--- config.mk ---
export PLATFORM = asap7
export DESIGN_NAME = coin_acceptor
export DESIGN_NICKNAME = d
export VERILOG_FILES = /design/src/rtl/coin_acceptor.sv
export SDC_FILE = /design/constraint.sdc
export NUM_CORES = 1
export LEC_CHECK = 0
export BUFFER_PORTS_ARGS = -buffer_cell BUFx2_ASAP7_75t_R
export CAP_MARGIN = 20
export CORE_ASPECT_RATIO = 1.25
export CORE_UTILIZATION = 40
export CORNER = TC
export DETAILED_ROUTE_END_ITERATION = 16
export PLACE_DENSITY = 0.59
export SYNTH_ARGS = -nofsm -noshare
export SYNTH_HDL_FRONTEND = slang
export SYNTH_SLANG_ARGS = --single-unit
--- constraint.sdc ---
# times in ps, capacitances in fF
create_clock -name clk -period 480 [get_ports clk]
set_input_delay 24 -clock clk [delete_from_list [all_inputs] [get_ports clk]]
set_output_delay 24 -clock clk [all_outputs]
set_load 10 [all_outputs]
--- src/rtl/coin_acceptor.sv ---
// coin_acceptor: payment front end for the washing-machine controller.
// Accumulates coin credit, starts a single or double wash once the price is
// covered and the controller is idle, returns change, and handles cancel/refund.
module coin_acceptor #(
    parameter int CREDIT_W     = 8,
    parameter int PRICE_SINGLE = 20,
    parameter int PRICE_DOUBLE = 30,
    parameter int MAX_CREDIT   = 200
) (
    input  logic                clk,
    input  logic                reset,
    input  logic                coin_valid,
    input  logic [1:0]          coin_value,
    input  logic                double_req,
    input  logic                cancel,
    input  logic                busy,
    input  logic                wash_done,
    output logic                coin,
    output logic                double_wash,
    output logic [CREDIT_W-1:0] credit,
    output logic                refund_valid,
    output logic [CREDIT_W-1:0] refund_amount,
    output logic                coin_reject
);

    localparam int SUM_W = CREDIT_W + 1;

    typedef enum logic [2:0] {
        S_IDLE,
        S_COLLECT,
        S_START,
        S_RUN,
        S_REFUND
    } state_t;

    state_t              state_q, state_d;
    logic [CREDIT_W-1:0] credit_q, credit_d;
    logic                coin_q, coin_d;
    logic                dwash_q, dwash_d;
    logic                rvalid_q, rvalid_d;
    logic [CREDIT_W-1:0] ramt_q, ramt_d;
    logic                reject_q, reject_d;

    logic [SUM_W-1:0]    coin_units;
    logic [SUM_W-1:0]    sum;
    logic [CREDIT_W-1:0] price;
    logic                fits;
    logic                can_start;

    // Decode denomination and evaluate price/overflow on the registered credit.
    always_comb begin
        case (coin_value)
            2'b00:   coin_units = SUM_W'(1);
            2'b01:   coin_units = SUM_W'(5);
            2'b10:   coin_units = SUM_W'(10);
            default: coin_units = SUM_W'(25);
        endcase
        sum       = {1'b0, credit_q} + coin_units;
        fits      = (sum <= SUM_W'(MAX_CREDIT));
        price     = double_req ? CREDIT_W'(PRICE_DOUBLE) : CREDIT_W'(PRICE_SINGLE);
        can_start = (credit_q >= price) && !busy;
    end

    // Next-state and registered-output logic.
    always_comb begin
        state_d  = state_q;
        credit_d = credit_q;
        coin_d   = 1'b0;
        dwash_d  = dwash_q;
        rvalid_d = 1'b0;
        ramt_d   = '0;
        reject_d = 1'b0;
        case (state_q)
            S_IDLE: begin
                if (coin_valid) begin
                    if (fits) begin
                        credit_d = sum[CREDIT_W-1:0];
                        state_d  = S_COLLECT;
                    end else begin
                        reject_d = 1'b1;
                    end
                end
            end
            S_COLLECT: begin
                if (cancel) begin
                    state_d  = S_REFUND;
                    rvalid_d = 1'b1;
                    ramt_d   = credit_q;
                    credit_d = '0;
                    reject_d = coin_valid;
                end else if (can_start) begin
                    state_d  = S_START;
                    coin_d   = 1'b1;
                    dwash_d  = double_req;
                    credit_d = '0;
                    reject_d = coin_valid;
                    if (credit_q > price) begin
                        rvalid_d = 1'b1;
                        ramt_d   = credit_q - price;
                    end
                end else if (coin_valid) begin
                    if (fits) begin
                        credit_d = sum[CREDIT_W-1:0];
                    end else begin
                        reject_d = 1'b1;
                    end
                end
            end
            S_START: begin
                state_d  = S_RUN;
                reject_d = coin_valid;
            end
            S_RUN: begin
                reject_d = coin_valid;
                if (wash_done) begin
                    state_d = S_IDLE;
                    dwash_d = 1'b0;
                end
            end
            S_REFUND: begin
                state_d  = S_IDLE;
                reject_d = coin_valid;
            end
            default: begin
                state_d  = S_IDLE;
                credit_d = '0;
                dwash_d  = 1'b0;
            end
        endcase
    end

    // State and output registers with synchronous reset.
    always_ff @(posedge clk) begin
        if (reset) begin
            state_q  <= S_IDLE;
            credit_q <= '0;
            coin_q   <= 1'b0;
            dwash_q  <= 1'b0;
            rvalid_q <= 1'b0;
            ramt_q   <= '0;
            reject_q <= 1'b0;
        end else begin
            state_q  <= state_d;
            credit_q <= credit_d;
            coin_q   <= coin_d;
            dwash_q  <= dwash_d;
            rvalid_q <= rvalid_d;
            ramt_q   <= ramt_d;
            reject_q <= reject_d;
        end
    end

    assign coin          = coin_q;
    assign double_wash   = dwash_q;
    assign credit        = credit_q;
    assign refund_valid  = rvalid_q;
    assign refund_amount = ramt_q;
    assign coin_reject   = reject_q;

endmodule
### After elaboration in Yosys (flattened, before gate mapping)

Cells that the tools add are included.

| operators by class | value |
|---|---|
| reduce and logical (&&, ||, !) cells | 10 |
| multiplexer cells | 29 |
| shift operators | 0 |
| divide/modulo/power cells | 0 |
| bitwise logic cells | 2 |
| $lt $le $gt $ge | 3 |
| multiply operators | 0 |
| add/sub/neg operators | 2 |
| equal/unequal tests | 12 |

Operators with widths:

| kind | number |
|---|---|
| 8-bit 2-to-1 mux | 7 |
| 8-bit case mux with 3 select lines | 1 |
| 3-bit 2-to-1 mux | 5 |
| 5-bit case mux with 3 select lines | 1 |
| 3-bit case mux with 4 select lines | 1 |
| 1-bit 2-to-1 mux | 11 |
| 2-bit != test, second input constant | 5 |
| 8-bit by 9-bit adder with 9-bit output | 1 |
| 9-bit by 8-bit less-or-equal comparator with 1-bit output, second input constant | 1 |
| 3-bit OR reduction | 3 |
| 8-bit by 5-bit greater-or-equal comparator with 1-bit output | 1 |
| 8-bit by 5-bit > comparator with 1-bit output | 1 |
| 4-bit AND reduction | 2 |
| 8-bit by 5-bit subtractor with 8-bit output | 1 |
| 3-bit by 2-bit equality test with 1-bit output, second input constant | 2 |
| 1-bit case mux with 3 select lines | 2 |
| 4-bit 2-to-1 mux | 1 |
| 3-bit by 1-bit equality test with 1-bit output, second input constant | 1 |
| 3-bit equality test, second input constant | 1 |
| 3-bit logical NOT | 1 |
| 3-bit != test, second input constant | 1 |
| 2-bit by 1-bit equality test with 1-bit output, second input constant | 1 |
| 2-bit equality test, second input constant | 1 |
| 2-bit logical NOT | 1 |
| 4 further kinds | 5 |

| storage, ports and cells | value |
|---|---|
| register bits | 23 |
| output and inout port bits | 20 |
| memory bits (read-only) | 0 |
| input bits | 9 |
| memories kept | 0 |
| latch bits | 0 |
| memory bits (writable) | 0 |

### Logic depth before layout (Yosys ltp)

Gate-level depths: netlist of the first run.

| logic depth | value |
|---|---|
| depth after elaboration | 9 |
| depth in mapped cells | 12 |

### Least setup slack after synthesis of the first run

No wires, ideal clock.

| path | value |
|---|---|
| path type | flip-flop to flip-flop |
| start | reg credit_q[2], in the netlist credit[2] |
| end | reg credit_q[6], in the netlist credit[6] |
| stages on the path, launching flop included | 12 |
| data required time | 459.9 ps |
| setup slack | 57.9 ps |
| clock period less this slack | 422.1 ps |
| data arrival time | 402.1 ps |
| path through | DFFHQNx1 INVx2 OA21x2 OA21x2 AO21x1 FAx1 OA21x2 OA21x2 OAI21x1 AOI21x1 AND5x2 OA31x2 |

| between the ends | value |
|---|---|
| word-level cells in the longest chain between the ends | 7 |
| elaborated cells between the ends (all ways) | 9 |

RTL lines:

| item | RTL line | RTL |
|---|---|---|
| start: declaration | 37 | `logic [CREDIT_W-1:0] credit_q, credit_d;` |
| start signal: assignment | 144 | `credit_q <= credit_d;` |
| 8-bit by 9-bit adder with 9-bit output | 58 | `sum = {1'b0, credit_q} + coin_units;` |
| 9-bit by 8-bit less-or-equal comparator with 1-bit output | 59 | `fits = (sum <= SUM_W'(MAX_CREDIT));` |
| 8-bit 2-to-1 mux | 76, 102 |  |
| 8-bit 2-to-1 mux | 101 | `end else if (coin_valid) begin` |
| 8-bit 2-to-1 mux | 91 | `end else if (can_start) begin` |
| 8-bit 2-to-1 mux | 85 | `if (cancel) begin` |
| 8-bit case mux with 3 select lines * | 73 | `case (state_q)` |

Every way passes the cells marked *; elsewhere a longest branch is shown, timed or not.
A chain may end at the register's enable or synchronous reset.

### Worst setup path after layout of the first run

| path | value |
|---|---|
| start | reg credit_q[1], in the netlist credit[1] |
| end | reg credit_q[6], in the netlist credit[6] |

Same word-level chain as after synthesis.

==> results of run 1 <==
-- cell families (layout without fill, tap and decap cells) --
group           after synthesis  count (layout)
xor+xnor                      5               5
buf+inv                      45              68
fa+ha+maj                     3               3
simple gates                 55              55
flops                        23              23
compound gates               56              56
-- per-stage QoR --
step,power (mW),area (µm²),hold slack [ps],worst slack (ps)
floorplan,0.0953,22.5,18.7,57.9
global placement,0.0999,25.2,46.2,54.9
detailed placement,0.100,25.2,46.4,46.8
CTS,0.124,25.7,2.33,43.5
global route,0.127,25.7,2.38,30.3
finish,0.123,25.7,3.14,43.4
-- critical path, stage by stage (launching register included) --
cell and delay [ps]:
DFFHQNx1 87, NOR2x1 24, OA21x2 28, OA21x2 23, AO21x1 26, FAx1 42, OA21x2 41, OA21x2 27
OAI21x1 15, AOI21x1 35, AND5x2 46, OA31x2 29
-- worst max-delay path by stage --
| stage | to | cells past startpoint |
|---|---|---|
| final | credit[6]$_SDFFE_PP0N_ | 11 |
| after global routing | credit[6]$_SDFFE_PP0N_ | 11 |
| after CTS | credit[6]$_SDFFE_PP0N_ | 11 |
| after detailed placement | credit[6]$_SDFFE_PP0N_ | 11 |
| after global placement | credit[6]$_SDFFE_PP0N_ | 11 |
| after floorplan | credit[6]$_SDFFE_PP0N_ | 11 |
-- power groups by stage --
stage               clock (mW)  combinational, mW  sequential, mW
finish                  0.0254             0.0353          0.0624
global route            0.0276             0.0367          0.0626
CTS                     0.0261             0.0353          0.0624
detailed placement           0             0.0349          0.0650
global placement             0             0.0349          0.0650
floorplan                    0             0.0321          0.0631
-- layout by cell type (no fill, tap or decap), types with 2 or more instances in the layout --
cell type   n
DFFHQNx1   23
AO22x1      2
AND2x2      9
AO21x1     13
OR3x1       7
AO32x1      3
OA21x2     16
AND3x1      9
OA211x2     6
AOI21x1     7
OR2x2       4
NOR2x1      5
FAx1        3
NAND2x1     9
BUFx2      34
OAI21x1     5
AND5x1      2
OR4x1       5
INVx1      31
XNOR2x2     3
INVx2       3
-- cell type report --
type                       instances  area, µm²  area share
multi-input combinational        119       13.2       0.514
sequential                        23       6.71       0.261
timing repair buffer              30       2.19      0.0852
tap                               60       1.75      0.0682
inverter                          34       1.53      0.0597
clock buffer                       4      0.292      0.0114
-- state kept, by name (all words and copies together), names as in the netlist --
signal and flops:
credit 8, refund_amount 8, state_q 3, coin 1, coin_reject 1, double_wash 1
refund_valid 1
-- layer usage --
| metal | wire, µm | track usage | part of all wire | vias to the layer above |
|---|---|---|---|---|
| M3 | 223 | 0.126 | 0.53 | 91 |
| M7 | 0 | 0 | 0 | - |
| M5 | 15 | 0.0213 | 0.036 | 0 |
| M6 | 0 | 0 | 0 | 0 |
| M1 | - | - | - | 664 |
| M2 | 151 | 0.119 | 0.36 | 848 |
| M4 | 29 | 0.0118 | 0.069 | 16 |
==> impl_summary.log, run 1 <==
INFO  metric synth.ff_latch_count = 23
INFO  metric initial_utilization = 0.419
INFO  metric worst-slew-pin-transition = 99.8 ps
INFO  metric p_comb_frac = 0.287
INFO  metric power.leakage = about 22 nW
INFO  metric critical_path.reg2reg.endpoint = credit[6]$_SDFFE_PP0N_
INFO  metric fp.dieArea = 90.5 µm²
INFO  metric grt_usage = 0.0578
INFO  metric sequential_share_of_power = 0.507
INFO  metric syn_to_final_growth = 13.9%
INFO  metric yosysWarnings = 1
INFO  metric worst_ir_drop_vdd = roughly 1200 µV
INFO  metric drt_wl_total = 420 µm
INFO  metric timing.final.crit_period = 437 ps
INFO  metric clock_sink_count = 23
INFO  metric worstHoldPathType = input pin to flop
INFO  metric synth_seq_area_share = 0.298
INFO  metric placement.io_buffers = 28
INFO  metric synth_compound_area_frac = 0.278
INFO  metric drive_above_1_share = 0.381
INFO  metric min_delay_worst_endpoint = credit[5]$_SDFFE_PP0N_
INFO  metric max_freq = roughly 2300 MHz
INFO  metric die_outline_height = between 10 and 15 µm
INFO  metric fillers = 303
INFO  metric synthesis.nets = between 150 and 200
INFO  metric route.vias.total = 1619
INFO  metric reg2reg_depth = 11
INFO  metric min_path_cells = 3
INFO  metric hold_path.startpoint = reset
INFO  metric most_repeated_cell_in_the_gate_level_netlist_after_synthesis = INVx1
INFO  metric timing.final.setup_violations = 0
INFO  metric power_switching_share = 0.340
INFO  metric final_core_utilization = 0.477
INFO  metric wire_length_of_the_first_global_routing_pass = about 680 µm
INFO  metric crit_fanout = 8
INFO  metric core.rowCount = 30
INFO  metric start_kind = flop
INFO  metric worstSetupEndpointType = flop
INFO  metric setup.reg_to_reg.worst_slack = roughly 43 ps
INFO  metric p_per_area = 4800 nW/µm²
INFO  metric power.clock.fraction = 0.206
INFO  metric cp-startpoint = credit[1]$_SDFFE_PP0N_
INFO  metric cts_inserted_buffers = 3
INFO  metric power.switching = ~0.042 mW
INFO  metric maximum_number_of_pins_on_one_net_before_global_route_repair = 13
INFO  metric synthXorXnorAreaFrac = 0.0369
INFO  metric skew = between 4 and 5 ps
INFO  metric rsz0062_at_grt = no
INFO  metric intPower = around 0.08 mW
INFO  metric timing_worst_setup_path_type = flop to flop
INFO  metric fin_crit_sh = 0.910
INFO  metric cts_tree = built
INFO  metric global_route.overflow_total = 0
INFO  metric post_route_insts_no_fill = 270
INFO  metric antennaDiodeCount = 0
INFO  metric hold_viol = 0
INFO  metric hpwlAfterDp = about 340 µm
INFO  metric synth-simple-area-share = 0.244
INFO  metric yosysTopAreaCellShare = 0.298
INFO  metric die_width = 8.71 µm
INFO  metric routed_wire_length_per_instance = 1.56 µm
INFO  metric drc_errors = 0
INFO  metric detail_route.vias_per_cell = 6.00
INFO  metric post-cts-setup-buffers = 0
INFO  metric maxCapViolations = 0
INFO  metric postCtsHoldBufs = 2
INFO  metric clock-root-buffer = BUFx2
INFO  metric ys_dominant_reg_cell = DFFHQNx1
INFO  metric pin_count = 29
INFO  metric insertion_delay = between 40 and 50 ps
INFO  metric yosys-top-cells-count = INVx1, DFFHQNx1, OA21x2
INFO  metric clk_pin_slew_worst_paths = 39 ps
INFO  metric htreeDepth = 1
INFO  metric status = complete, no violations
INFO  metric drtAntennaViolNets = 0
INFO  metric core_area = around 54 µm²
INFO  metric slew_violations = 0
INFO  metric clockBufferDepth = 2
INFO  metric timing.critical_path.arrival = between 400 and 500 ps
INFO  metric synthesis.area_per_instance = 0.120 µm²
INFO  metric syn-cell-area = ~23 µm²
INFO  metric final_nets = between 200 and 250
INFO  metric first_global_vias = 1536
INFO  metric synth-adder-area-share = 0.0272
INFO  metric placed_cells = between 200 and 300
INFO  metric cts.repair.resized = 0
INFO  metric timing.slew.headroom = 0.688
INFO  metric dr.first_iter.drc_count = 34
INFO  metric syn_inst = between 150 and 200
INFO  metric critical_path.reg2reg.startpoint = credit[1]$_SDFFE_PP0N_
INFO  metric synth_comb_area_leader = compound AO/OA/AOI/OAI gates
INFO  metric synthArstFlopShare = 0
INFO  metric tns = 0 ps
INFO  metric synthTopCellsByArea = DFFHQNx1, OA21x2, INVx1, AO21x1, AOI21x1
INFO  metric firstDrtPassIters = 3
INFO  metric post_synth_num_cell_types = 34
INFO  metric gp_congestion = 0.492
INFO  metric critical_path_required = slightly above 500 ps
INFO  metric synth.largest_area_cell = DFFHQNx1
Note: power is estimated with default switching activity, not from simulation.
==> inputs of run 2 (changes only) <==
--- a/config.mk
+++ b/config.mk
@@ -5,6 +5,7 @@
 export SDC_FILE = /design/constraint.sdc
 export NUM_CORES = 1
 export LEC_CHECK = 0
+export ABC_AREA = 1
 export BUFFER_PORTS_ARGS = -buffer_cell BUFx2_ASAP7_75t_R
 export CAP_MARGIN = 20
 export CORE_ASPECT_RATIO = 1.25
==> run 2 against run 1 <==
Sequential share of layout area fell by 1.4 points. Die area rose by 2.5%. Critical endpoint is now credit[4]$_SDFFE_PP0N_. Critical path depth did not move. Combinational power rose by 130%. Clock power rose by 29%. Clock skew rose by 0.60 ps. First-iteration DRC count rose by 15%. Fmax rose by 2.9%.
==> impl_summary.log, run 2 <==
INFO  metric worst-slew-pin-transition = 108 ps (+7.77 ps)
INFO  metric p_comb_frac = 0.444 (+0.157)
INFO  metric critical_path.reg2reg.startpoint = credit[2]$_SDFFE_PP0N_
INFO  metric die_width = 8.82 µm (+1.2%)
INFO  metric synthArstFlopShare = 0 (unchanged)
INFO  metric crit_fanout = 11 (+3)
INFO  metric slew_violations = 0 (unchanged)
INFO  metric insertion_delay = 49 ps (about the same)
INFO  metric worstHoldPathType = input pin to flop
INFO  metric power.leakage = 22.4 nW (+1.2%)
INFO  metric fin_crit_sh = 0.884 (-0.0255)
INFO  metric synthXorXnorAreaFrac = 0.0489 (+0.0120)
INFO  metric worstSetupEndpointType = flop
INFO  metric pre_cts_ws = 59.2 ps (+12.4 ps)
INFO  metric detail_route.vias_per_cell = 5.27 (-12%)
INFO  metric clock-root-buffer = BUFx2
INFO  metric timing.critical_path.arrival = 460 ps (-14 ps)
INFO  metric drc_errors = 0 (unchanged)
INFO  metric syn-cell-area = 23.3 µm² (+3.2%)
INFO  metric worst_ir_drop_vdd = 2000 µV (+62%)
INFO  metric timing.final.setup_violations = 0 (unchanged)
INFO  metric synth.ff_latch_count = 23 (unchanged)
INFO  metric intPower = 0.110 mW (+35%)
INFO  metric first_global_vias = 1519 (-1.1%)
INFO  metric syn_to_final_growth = 16.8%
INFO  metric synthesis.nets = 213 (+7.0%)
INFO  metric ys_dominant_reg_cell = DFFHQNx1
INFO  metric layout_commonest_cell = INVx1
INFO  metric power.clock.fraction = 0.178 (-0.028)
INFO  metric synthTopCellsByArea = DFFHQNx1, AOI21x1, INVx1, NAND2x1, OAI21x1
INFO  metric maxCapViolations = 0 (unchanged)
INFO  metric synth.largest_area_cell = DFFHQNx1
INFO  metric yosysWarnings = 1 (unchanged)
INFO  metric max_freq = 2360 MHz (+2.9%)
INFO  metric placed_cells = 286 (+8.3%)
INFO  metric hold_viol = 0 (unchanged)
INFO  metric power.switching = 0.0744 mW (+78%)
INFO  metric p_per_area = 6770 nW/µm² (+41%)
INFO  metric postLayoutCellArea = 27.2 µm² (+5.9%)
INFO  metric fin_worst_hold_slack = 1.83 ps (-1.31 ps)
INFO  metric timing.final.crit_period = 424 ps (-12.2 ps)
INFO  metric post-cts-setup-buffers = 0 (unchanged)
INFO  metric reg2reg_depth = 11 (unchanged)
INFO  metric initial_utilization = 0.412 (-0.00709)
INFO  metric sequential_share_of_power = 0.378 (-0.129)
INFO  metric synth_compound_area_frac = 0.263 (-0.0150)
INFO  metric cts_tree = built
INFO  metric start_kind = flop
INFO  metric skew = 4.78 ps (+0.597 ps)
INFO  metric die_outline_height = 10.5 µm (+1.3%)
INFO  metric clk_pin_slew_worst_paths = 39 ps (about the same)
INFO  metric cts.repair.resized = 0 (unchanged)
INFO  metric most_repeated_cell_in_the_gate_level_netlist_after_synthesis = INVx1
INFO  metric yosys-top-cells-count = INVx1, DFFHQNx1, AOI21x1, NAND2x1, AO21x1
INFO  metric hpwlAfterDp = 330 µm (-4.0%)
INFO  metric antennaDiodeCount = 0 (unchanged)
INFO  metric drtAntennaViolNets = 0 (unchanged)
INFO  metric core.rowCount = 31 (+3.3%)
INFO  metric status = complete, no violations
INFO  metric dr.first_iter.drc_count = 39 (+15%)
INFO  metric setup_slack = 55.6 ps (+12.2 ps)
INFO  metric drive_above_1_share = 0.316 (-0.0649)
INFO  metric postCtsHoldBufs = 3 (+1)
INFO  metric critical_path_required = 515 ps (-2 ps)
INFO  metric clockBufferDepth = 2 (unchanged)
INFO  metric fp.dieArea = 92.8 µm² (+2.5%)
INFO  metric wire_length_of_the_first_global_routing_pass = 657 µm (-3.5%)
INFO  metric syn_inst = 201 (+7.5%)
INFO  metric timing.slew.headroom = 0.664 (-0.0243)
INFO  metric timing_worst_setup_path_type = flop to flop
INFO  metric firstDrtPassIters = 2 (-1)
INFO  metric tns = 0 ps (unchanged)
INFO  metric global_route.overflow_total = 0 (unchanged)
INFO  metric htreeDepth = 1 (unchanged)
INFO  metric pin_count = 29 (unchanged)
INFO  metric critPathCapture = credit[4]$_SDFFE_PP0N_
INFO  metric maximum_number_of_pins_on_one_net_before_global_route_repair = 14 (+1)
INFO  metric clock_sink_count = 23 (unchanged)
INFO  metric critical_path.reg2reg.endpoint = credit[4]$_SDFFE_PP0N_
INFO  metric gp_congestion = 0.501 (+1.8%)
INFO  metric synth_seq_area_share = 0.288 (-0.00933)
INFO  metric rsz0062_at_grt = no
INFO  metric cts_inserted_buffers = 3 (unchanged)
INFO  metric synth_comb_area_leader = compound AO/OA/AOI/OAI gates
INFO  metric final_cell_mix = INVx1, BUFx2, DFFHQNx1
INFO  metric power_switching_share = 0.404 (+0.0646)
INFO  metric synth-simple-area-share = 0.260 (+0.0162)
INFO  metric routed_wire_length_per_instance = 1.31 µm (-16%)
INFO  metric drt_wl_total = 385 µm (-8.3%)
INFO  metric placement.io_buffers = 28 (unchanged)
INFO  metric post_synth_num_cell_types = 29 (-15%)
INFO  metric post_route_insts_no_fill = 293 (+8.5%)
INFO  metric core_area = 56.5 µm² (+5.0%)
INFO  metric placed_cell_area = 26.5 µm² (+5.1%)
INFO  metric cp-startpoint = credit[2]$_SDFFE_PP0N_
INFO  metric setup.reg_to_reg.worst_slack = 56 ps (+12 ps)
INFO  metric synthesis.area_per_instance = 0.116 µm² (-4.0%)
INFO  metric grt_usage = 0.0546 (-0.00320)
INFO  metric synth-adder-area-share = 0.0263 (-0.000852)
INFO  metric route.vias.total = 1545 (-4.6%)
INFO  metric final_nets = 244 (+9.4%)
INFO  metric yosysTopAreaCellShare = 0.288 (-0.00933)
run 2: changes by cell type after synthesis, moves of 6 or more:
cell,change
AOI21x1,+10
OR3x1,-6
OAI21x1,+7
NAND2x1,+8
INVx1,+11
XOR2x2,+6
run 2: per-stage QoR:
step | utilization | power, mW
after detailed placement | 0.469 | 0.154
after CTS | 0.481 | 0.185
after floorplan | - | 0.144
after global routing | 0.481 | 0.190
after global placement | 0.469 | 0.154
final | 0.481 | 0.184
run 2: worst max-delay path, cell delays in order (launching register included):
cell and delay [ps]:
DFFHQNx1 65, INVx2 24, AOI21x1 19, NOR2x1 18
AO32x1 36, FAx1 75, NAND2x1 33, AOI21x1 15
OAI21x1 36, NOR2x2 40, AO21x1 34, AOI21x1 13
run 2: power by group through the flow:
stage	combinational, mW	sequential (mW)	clock [mW]
final	0.0818	0.0695	0.0327
after global routing	0.0854	0.0698	0.0348
after CTS	0.0822	0.0695	0.0334
after detailed placement	0.0817	0.0722	0
after global placement	0.0817	0.0722	0
after floorplan	0.0735	0.0704	0
run 2: layout make-up:
cell class,count,area (µm²)
Fill cell,328,29.3
Multi-Input combinational cell,128,13.9
Sequential cell,23,6.71
Timing Repair Buffer,32,2.35
Inverter,44,1.97
Tap cell,62,1.81
Clock buffer,4,0.423
run 2: how the worst min path moves through the flow:
stage | from | to | slack, ps | depth (start not counted)
floorplan | reset | credit[2]$_SDFFE_PP0N_ | 19 | 1
global placement | reset | state_q[1]$_SDFFE_PP0P_ | 43 | 2
detailed placement | reset | state_q[0]$_SDFFE_PP0P_ | 44 | 2
CTS | wash_done | state_q[1]$_SDFFE_PP0P_ | 0.9 | 3
global route | wash_done | state_q[1]$_SDFFE_PP0P_ | 2 | 3
finish | wash_done | state_q[1]$_SDFFE_PP0P_ | 2 | 3
run 2: per-layer routing:
layer	part of all wire	wire length (µm)	global-route usage
M7	0	0	0
M6	0	0	0
M5	0.039	15	0.0225
M4	0.073	28	0.0152
M3	0.52	200	0.118
M2	0.37	141	0.108
run 2: kinds of logic (layout without fill, tap and decap cells):
group | Yosys count | count (layout)
simple gates | 61 | 61
compound gates | 57 | 57
buf+inv | 50 | 80
flops | 23 | 23
xor+xnor | 7 | 7
fa+ha+maj | 3 | 3
==> inputs of run 3 (changes only) <==
--- a/config.mk
+++ b/config.mk
@@ -11,8 +11,10 @@
 export CORE_ASPECT_RATIO = 1.25
 export CORE_UTILIZATION = 40
 export CORNER = TC
+export CTS_BUF_LIST = BUFx16f_ASAP7_75t_R
 export DETAILED_ROUTE_END_ITERATION = 16
 export PLACE_DENSITY = 0.59
+export SKIP_LAST_GASP = 1
 export SYNTH_ARGS = -nofsm -noshare
 export SYNTH_HDL_FRONTEND = slang
 export SYNTH_SLANG_ARGS = --single-unit
==> run 3 against run 2 <==
Register-to-register slack better by 8 ps. Cell area up 1.4%. Via count down 0.45%. Count of clock-buffer cells in the layout down 1. Clock skew down 3.3 ps. Global-route usage about the same. Fmax up 1.9%. Sequential power up 2%. Flip-flop and latch count unchanged. Utilization up 0.67 points. Critical path depth unchanged. Largest cell class unchanged. Highest routed layer unchanged.
==> impl_summary.log, run 3 (same netlist as run 2, synthesis figures left out) <==
INFO  metric pin_count = 29 (unchanged)
INFO  metric critical_path.reg2reg.endpoint = credit[0]$_SDFFE_PP0N_
INFO  metric clk_pin_slew_worst_paths = 11 ps (-28 ps)
INFO  metric maximum_number_of_pins_on_one_net_before_global_route_repair = 14 (unchanged)
INFO  metric timing.final.setup_violations = 0 (unchanged)
INFO  metric min_delay_worst_endpoint = state_q[1]$_SDFFE_PP0P_
INFO  metric grt_usage = 0.0549 (+0.000312)
INFO  metric initial_utilization = 0.412 (unchanged)
INFO  metric dr.first_iter.drc_count = 38 (-2.6%)
INFO  metric timing_worst_setup_path_type = flop to flop
INFO  metric detail_route.vias_per_cell = 5.30 (+0.58%)
INFO  metric clock_sink_count = 23 (unchanged)
INFO  metric final_nets = 241 (-1.2%)
INFO  metric fillers = 327 (-0.30%)
INFO  metric cts.repair.resized = 0 (unchanged)
INFO  metric post-cts-setup-buffers = 0 (unchanged)
INFO  metric timing.final.crit_period = 417 ps (-7.84 ps)
INFO  metric slew_violations = 0 (unchanged)
INFO  metric setup.reg_to_reg.worst_slack = 63 ps (+8 ps)
INFO  metric core.rowCount = 31 (unchanged)
INFO  metric maxCapViolations = 0 (unchanged)
INFO  metric firstDrtPassIters = 4 (+2)
INFO  metric drc_errors = 0 (unchanged)
INFO  metric route.vias.total = 1538 (-0.45%)
INFO  metric drive_above_1_share = 0.307 (-0.00900)
INFO  metric first_global_vias = 1504 (-0.99%)
INFO  metric critical_path_required = 504 ps (-11 ps)
INFO  metric crit_fanout = 11 (unchanged)
INFO  metric clock-root-buffer = BUFx16f
INFO  metric top_layer_used = M5
INFO  metric reg2reg_depth = 11 (unchanged)
INFO  metric dr_wl_m3 = 202 µm (+1.0%)
INFO  metric worstSetupEndpointType = flop
INFO  metric final_cell_mix = INVx1, BUFx2, DFFHQNx1
INFO  metric worst-slew-pin-transition = 106 ps (-1.98 ps)
INFO  metric layout_commonest_cell = INVx1
INFO  metric hold_path.startpoint = reset
INFO  metric cts_tree = built
INFO  metric clockBufferDepth = 2 (unchanged)
INFO  metric timing.critical_path.arrival = 440 ps (-19 ps)
INFO  metric drtAntennaViolNets = 0 (unchanged)
INFO  metric rsz0062_at_grt = no
INFO  metric worst_ir_drop_vdd = 1790 µV (-10%)
INFO  metric routed_wire_length_per_instance = 1.34 µm (+2.1%)
INFO  metric cts_inserted_buffers = 3 (unchanged)
INFO  metric max_freq = 2400 MHz (+1.9%)
INFO  metric die_outline_height = 10.5 µm (unchanged)
INFO  metric wirelength_m2 = 143 µm (+1.4%)
INFO  metric p_per_area = 7890 nW/µm² (+17%)
INFO  metric antennaDiodeCount = 0 (unchanged)
INFO  metric hold_viol = 0 (unchanged)
INFO  metric m4_wl_post_dr = 27 µm (-3.6%)
INFO  metric final_core_utilization = 0.487 (+0.00671)
INFO  metric insertion_delay = 36 ps (-13 ps)
INFO  metric core_area = 56.5 µm² (unchanged)
INFO  metric gp_congestion = 0.501 (unchanged)
INFO  metric hpwlAfterDp = 330 µm (unchanged)
INFO  metric syn_to_final_growth = 18.4%
INFO  metric start_kind = flop
INFO  metric tns = 0 ps (unchanged)
INFO  metric htreeDepth = 1 (unchanged)
INFO  metric wire_length_of_the_first_global_routing_pass = 657 µm (unchanged)
INFO  metric status = complete, no violations
INFO  metric die_width = 8.82 µm (unchanged)
INFO  metric power.leakage = 23.3 nW (+3.9%)
INFO  metric fp.dieArea = 92.8 µm² (unchanged)
INFO  metric global_route.overflow_total = 0 (unchanged)
INFO  metric worstHoldPathType = input pin to flop
INFO  metric min_path_cells = 2 (-1)
INFO  metric skew = 1.47 ps (-3.31 ps)
INFO  metric drt_wl_total = 389 µm (+1.0%)
INFO  metric critical_path.reg2reg.startpoint = credit[2]$_SDFFE_PP0N_
INFO  metric placement.io_buffers = 28 (unchanged)
INFO  metric timing.slew.headroom = 0.670 (+0.00619)
INFO  metric fin_crit_sh = 0.868 (-0.0163)
INFO  metric postCtsHoldBufs = 0 (-3)
[run 3: changes by cell type in the layout (fill, tap and decap cells not counted), sizes merged]
cell | previous run | this run
BUF | 36 | 32
INV | 44 | 45
[run 3: metrics by stage]
| step | hold slack (ps) | cells | worst slack [ps] | instance area [µm²] | total power, mW |
|---|---|---|---|---|---|
| after floorplan | 18.7 | 201 | 30.1 | 23.3 | 0.144 |
| after global placement | 43.4 | 286 | 60.3 | 26.5 | 0.154 |
| after detailed placement | 43.8 | 286 | 59.2 | 26.5 | 0.154 |
| after CTS | 3.39 | 290 | 64.3 | 27.5 | 0.219 |
| after global routing | 5.33 | 290 | 45.4 | 27.5 | 0.224 |
| final | 3.87 | 290 | 63.4 | 27.5 | 0.217 |
[run 3: cell type report]
| cell class | instances | area [µm²] | share of cell area |
|---|---|---|---|
| repair buffers | 29 | 2.13 | 0.0773 |
| flip-flops and latches | 23 | 6.71 | 0.244 |
| inverters | 44 | 1.97 | 0.0715 |
| multi-input cells | 128 | 13.9 | 0.505 |
| clock buffers | 3 | 0.962 | 0.0349 |
| well taps | 62 | 1.81 | 0.0656 |
| clock inverters | 1 | 0.0583 | 0.00212 |
[run 3: critical path: stages (launching register included)]
cell and delay, ps:
DFFHQNx1 57, INVx2 24, AOI21x1 19, NOR2x1 19, AO32x1 36, FAx1 75
NAND2x1 33, AOI21x1 15, OAI21x1 36, NOR2x2 40, AO21x1 35, AOI21x1 12
[run 3: routing by layer]
metal | vias to the layer above | GRT usage
M1 | 680 | -
M2 | 783 | 0.108
M3 | 58 | 0.118
M4 | 17 | 0.0166
M5 | 0 | 0.0225
M6 | 0 | 0
M7 | - | 0
[run 3: how the worst max path moves through the flow]
stage / startpoint / to / slack (ps) / cells past startpoint
after floorplan: credit[2]$_SDFFE_PP0N_ / credit[4]$_SDFFE_PP0N_ / 30 / 12
after global placement: credit[3]$_SDFFE_PP0N_ / credit[1]$_SDFFE_PP0N_ / 60 / 12
after detailed placement: credit[3]$_SDFFE_PP0N_ / credit[0]$_SDFFE_PP0N_ / 59 / 11
after CTS: credit[3]$_SDFFE_PP0N_ / credit[0]$_SDFFE_PP0N_ / 64 / 11
after global routing: credit[3]$_SDFFE_PP0N_ / credit[1]$_SDFFE_PP0N_ / 45 / 10
final: credit[2]$_SDFFE_PP0N_ / credit[0]$_SDFFE_PP0N_ / 63 / 11
[run 3: power by group]
part           switching [mW]  total [mW]  internal [mW]
clock network          0.0213      0.0652         0.0439
logic                  0.0516      0.0814         0.0298
registers             0.00521      0.0708         0.0655
